$ cat src/rtl/port_encode_pkg.sv
// Shared I/O map for port_encode: port address defaults,
// vector format and interrupt state encodings.
package port_encode_pkg;

  localparam logic [7:0] BASE_PORT_DEF = 8'h00;
  localparam logic [7:0] VEC_PORT_DEF  = 8'h10;
  localparam logic [7:0] MASK_PORT_DEF = 8'h11;
  localparam logic [7:0] PEND_PORT_DEF = 8'h12;

  localparam logic [4:0] VEC_HI = 5'b1_0000;

  typedef enum logic {
    IDLE       = 1'b0,
    IN_SERVICE = 1'b1
  } state_t;

endpackage

$ cat src/rtl/port_encode_prio_enc.sv
// Lowest-index-first priority encoder for the
// masked pending interrupt bits.
module irq_prio_enc (
  input  logic [7:0] req,
  output logic [2:0] idx,
  output logic       any
);

  always_comb begin
    idx = 3'd0;
    any = |req;
    for (int i = 7; i >= 0; i--) begin
      if (req[i]) idx = 3'(i);
    end
  end

endmodule

$ cat src/rtl/port_encode.sv
// Port-mapped read mux plus an 8-source interrupt
// controller with a vector register and enable mask.
module port_encode
  import port_encode_pkg::*;
#(
  parameter logic [7:0] BASE_PORT = BASE_PORT_DEF,
  parameter logic [7:0] VEC_PORT  = VEC_PORT_DEF,
  parameter logic [7:0] MASK_PORT = MASK_PORT_DEF,
  parameter logic [7:0] PEND_PORT = PEND_PORT_DEF
) (
  input  logic        clk,
  input  logic        reset,
  input  logic [7:0]  port_id,
  input  logic        rd_strobe,
  input  logic        wr_strobe,
  input  logic [7:0]  out_port,
  input  logic [63:0] src_data,
  input  logic [7:0]  irq_req,
  input  logic        interrupt_ack,
  output logic [7:0]  in_port,
  output logic        interrupt
);

  state_t     state;
  logic [7:0] mask;
  logic [7:0] pending;
  logic [7:0] vector;
  logic [7:0] masked;
  logic [2:0] idx;
  logic       any;
  logic [7:0] off;
  logic [7:0] rd_sel;
  logic       vec_rd;
  logic [7:0] clr;

  assign masked = pending & mask;
  assign off    = port_id - BASE_PORT;
  assign vec_rd = rd_strobe && (port_id == VEC_PORT);
  assign clr    = (state == IN_SERVICE && vec_rd)
                ? (8'b1 << vector[2:0]) : 8'h00;

  irq_prio_enc u_enc (
    .req (masked),
    .idx (idx),
    .any (any)
  );

  always_comb begin
    rd_sel = 8'h00;
    if (port_id == VEC_PORT)
      rd_sel = vector;
    else if (port_id == MASK_PORT)
      rd_sel = mask;
    else if (port_id == PEND_PORT)
      rd_sel = pending;
    else if (off[7:3] == 5'd0)
      rd_sel = src_data[{off[2:0], 3'b000} +: 8];
  end

  always_ff @(posedge clk) begin
    if (reset) begin
      state     <= IDLE;
      mask      <= 8'h00;
      pending   <= 8'h00;
      vector    <= 8'h00;
      in_port   <= 8'h00;
      interrupt <= 1'b0;
    end else begin
      in_port <= rd_sel;
      if (wr_strobe && port_id == MASK_PORT)
        mask <= out_port;
      // a new request beats the acknowledge-read clear
      pending <= (pending & ~clr) | irq_req;
      unique case (state)
        IDLE: begin
          if (interrupt_ack) begin
            vector <= any ? {VEC_HI, idx} : 8'h00;
          end
          if (interrupt_ack && any) begin
            state     <= IN_SERVICE;
            interrupt <= 1'b0;
          end else begin
            interrupt <= any;
          end
        end
        IN_SERVICE: begin
          interrupt <= 1'b0;
          if (vec_rd) begin
            vector <= 8'h00;
            state  <= IDLE;
          end
        end
        default: state <= IDLE;
      endcase
    end
  end

endmodule

$ cat config.mk
export PLATFORM = asap7
export DESIGN_NAME = port_encode
export DESIGN_NICKNAME = d
export VERILOG_FILES = /design/src/rtl/port_encode_pkg.sv /design/src/rtl/port_encode_prio_enc.sv /design/src/rtl/port_encode.sv
export SDC_FILE = /design/constraint.sdc
export NUM_CORES = 1
export LEC_CHECK = 0
export BUFFER_PORTS_ARGS = -buffer_cell BUFx2_ASAP7_75t_R
export CAP_MARGIN = 20
export CORE_AREA = 1.5 1.5 7.5 12
export CORNER = TC
export CTS_CLUSTER_SIZE = 10
export DETAILED_ROUTE_END_ITERATION = 7
export DIE_AREA = 0 0 9 13.5
export PLACE_DENSITY = 0.85
export SLEW_MARGIN = 25
export SYNTH_ARGS = -nofsm -noshare
export SYNTH_HDL_FRONTEND = slang
export SYNTH_SLANG_ARGS = --single-unit
$ cat constraint.sdc
# times in ps, capacitances in fF
create_clock -name clk -period 470 [get_ports clk]
set_input_delay 23.5 -clock clk [delete_from_list [all_inputs] [get_ports clk]]
set_output_delay 23.5 -clock clk [all_outputs]
set_load 3 [all_outputs]
Yosys cells after proc, flatten, opt, wreduce, memory -nomap -nowiden
Index checks and enable logic that the tools add are counted.
- flip-flop bits (word level): 34
- bits of input ports: 93
- output and inout bits: 9
- logic and storage cells: 47
- equal/unequal tests: 5
- shift operators: 2
- mux-type cells: 22
- bitwise logic cells: 5
- reduce and logical (&&, ||, !) cells: 7
- operator list (operator ; number):
    $mux 8 ; 8
    $shiftx 64x7->8 ; 1
    $eq 8x5->1 const B ; 3
    $mux 3 ; 8
    $and 8x8->8 ; 2
    $pmux 8 s2 ; 1
    $not 8->8 ; 1
    $or 8x8->8 ; 1
    $reduce_or 8->1 ; 1
    $shl 1x3->8 const A ; 1
    $logic_not 5->1 ; 1
    $logic_and 1x1->1 ; 4
    $pmux 1 s2 ; 2
    $mux 1 ; 3
    $ne 2x1->1 const B ; 1
    $ne 2x2->1 const B ; 1
    $reduce_and 2->1 ; 1
    $not 1->1 ; 1

Logic depth before layout (Yosys ltp)
- depth after elaboration: 12
- depth in mapped cells: 7
- gate-level depth less buffers: 5

Hierarchy
Synthesis repeated with hierarchy kept, for this count alone.
- cell total of the unflattened synthesis: 280
- area, all modules: 32.557 um^2
- modules (own cells, without submodules) (module ; instances ; cells each ; area each (um^2)):
    port_encode ; 1 ; 263 ; 31.128
    irq_prio_enc ; 1 ; 17 ; 1.429

Worst setup path before layout
No wires, ideal clock.
- kind: input to register
- from: input port port_id[5]
- to: register mask[7]
- arrival: 208.2 ps
- setup slack: 241.6 ps
- cell stages on the path: 7
- cell sequence: OR4x1 > OR3x1 > OR3x1 > BUFx6f > BUFx12f > NAND2x1 > OA211x2
- cells in the longest elaborated chain, start to end: 2
- RTL lines (item ; line ; text):
    from (decl) ; port_encode.sv:13 ; input logic [7:0] port_id,
    $eq 8x5->1 ; port_encode.sv:70 ; if (wr_strobe && port_id == MASK_PORT)
    $logic_and 1x1->1 ; port_encode.sv:70 ;
    to (signal assigned) ; port_encode.sv:71 ; mask <= out_port;
    to (decl) ; port_encode.sv:25 ; logic [7:0] mask;
Every way passes these cells.
A chain may end at the register's enable or synchronous reset.

Worst setup path in the final report
- from: input port port_id[1]
- to: register mask[5]
Same word-level chain as after synthesis.

==> out/results.ini <==
[run_status]
status = finished clean

[detailed_routing]
vias_per_cell = 6.43
drt_pass1_iterations = 4
drc_errors = 0
dr_wl_m3_um = 447
wl_m4_um = 81
drt-initial-drc-count = 94
ant_nets = 0
vias = 2938
wl_per_cell_um = 1.92
wirelength_um = 878
wl_m2_um = 278

[synthesis]
synthArstFlopShare_pct = 0
syn-num-nets = 366
synthTopCellsByArea = DFFHQNx1, AO21x1, OAI22x1, OA211x2, AND2x2
synth.distinct_cells = 24
syn-cell-area_um2 = 32.1
synth_flop_cell = DFFHQNx1
yosys.area.top_type = DFFHQNx1
syn_inst = 273
synth.most_common_cell = AO21x1
seq_area_frac_synth_pct = 27.3
ys_ff_latch = 30
synth_top_area_share_pct = 27.3
syn_avg_cell_area_um2 = 0.118
yosys_warnings = 1
synth_common_cells = AO21x1, DFFHQNx1, AND2x2, INVx1, NAND2x1

[global_route]
grt_first_pass_wirelength_um = 1360
grt_util_m4_pct = 2.52
first_global_vias = 2926
use_m2_pct = 16.1
busiest_layer = M3
grt.overflow.total = 0
grt_use_total_pct = 8.80
grt_start_max_net_pins = 40
grt_use_m3_pct = 19.1

[worst_setup_path]
regToRegEndpoint = vector[7]
reg2reg_slack_ps = 225
cp.arrival_ps = 308
cp_common_cell = NAND2x1
worstPathRequired_ps = 516
crit_type = input port to flip-flop
worstRegToRegCells = 5
crit_chain = BUFx2, INVx2, NAND2x1, OR3x1, NAND2x1, OA211x2
cp-end-kind = flip-flop
cpPeakStageDelay_ps = 77
r2r-start = pending[2]
critPathSlowestCell = OR3x1
worstSetupStartpointType = input port
path_max_fanout = 23

[clock_network]
clock_sinks = 30
clock-root-buffer = BUFx2
cts_buffers = 5
clk_latency_ps = 52
htreeDepth = 2
cts_tree = done
clkTransAtPathRegs_ps = 31
cts_setup_buffers = 0
clk_path_buf_depth = 2

[die]
num_rows = 38
ios = 102
die-area_um2 = 122
coreArea_um2 = 60.9
initial_core_util_pct = 52.7
dieHeight_um = 13.5
die_w_um = 9

[timing]
relSlewSlack_pct = 58.4
fin_skew_ps = 4.89
tightest_slew_ps = 133
setup_tns_ps = 0
period_minus_slack_ps = 263
hold_violations = 0
final-max-slew-violation-count = 0
rsz0062_at_grt = no
post-route-period-util_pct = 55.9
max_freq_mhz = 3810
setup_viol = 0

[finish]
antennaDiodeCount = 0
syn2layout_area_growth_pct = 32.3
num-fill-cells = 345
final_layout_size_suffix_gt1_share_pct = 55.9
nets = 473

[hold_path]
worstHoldStart = reset
hp-class = input port to flip-flop
min_to = vector[0]
min_path_cells = 3

[place]
place_hpwl_um = 708
io_buffers = 101
gp_congestion = 0.537

[pwr]
power.density_nw_per_um2 = 4670
power_w = 0.000198
total_leakage_power_nw = 36.2
peakVddDrop_uv = 1990

[run]
maxCapViolCount = 0

routing by layer:
metal,part of all wire (%),up-vias
M7,0,-
M1,-,1183
M5,8.2,0
M4,9.2,53
M6,0,0
M2,32,1510
M3,51,192
through the flow:
step | cell area [um^2] | utilization [%] | std cells | setup WS (ps) | hold slack, ps
6_report | 42.5 | 69.7 | 457 | 207 | 7.27
5_1_grt | 42.5 | 69.7 | 457 | 198 | 4.12
4_1_cts | 42.4 | 69.5 | 456 | 213 | 0.752
3_5_place_dp | 40.0 | 65.7 | 431 | 157 | 48.4
3_3_place_gp | 40.0 | 65.7 | 431 | 162 | 47.5
2_1_floorplan | 32.1 | - | 273 | 242 | 28.6
worst max-delay path, delay by kind of cell:
kind	cells	cell delay (ps)
simple gates	3	139
compound gates	1	40
buf+inv	2	99
worst max path at each step:
stage	from	to	slack (ps)
after floorplan	port_id[5]	mask[7]	242
after global placement	port_id[1]	mask[2]	162
after detailed placement	port_id[1]	mask[0]	157
after CTS	port_id[1]	mask[5]	213
after global routing	port_id[1]	mask[5]	198
final	port_id[1]	mask[5]	207
state kept, by name, summed over array words and instances (netlist names):
signal and count:
vector 4, state 1, pending 8, in_port 8, interrupt 1, mask 8
final cells by class:
| cell class | instances | area (um^2) | share of cell area, % |
|---|---|---|---|
| clock buffer | 8 | 1.12 | 2.64 |
| inverter | 24 | 1.08 | 2.54 |
| multi-input combinational | 200 | 20.6 | 48.6 |
| sequential | 30 | 8.75 | 20.6 |
| timing repair buffer | 119 | 8.68 | 20.4 |
| tap | 76 | 2.22 | 5.22 |
logic make-up (layout without fill, tap and decap cells):
logic type	after synthesis	after routing	synth area share, %
simple gates	91	91	25.4
buf+inv	43	151	8.50
compound gates	109	109	38.8
flops	30	30	27.3
report_power, final:
group          leakage [nW]  internal (W)  switching (W)
logic                  28.1     0.0000277      0.0000196
registers              6.65     0.0000764     0.00000276
clock network          1.50     0.0000446      0.0000272
total                  36.2      0.000149      0.0000496
timing repair:
action / in CTS / in global routing
hold buffers: 17 / 1
gates resized for setup: 0 / 0
hold endpoints to repair: 18 / 1
cells in the final DEF (no fill, tap or decap), drive strengths merged, types with 11 or more instances in the layout:
cell type	instances
NAND2	22
OA211	20
BUF	127
AO21	34
NOR2	12
OR2	16
AND2	25
AOI21	11
DFFHQN	30
OAI22	17
OA21	11
INV	24
Power figures use the tool's default switching activity.
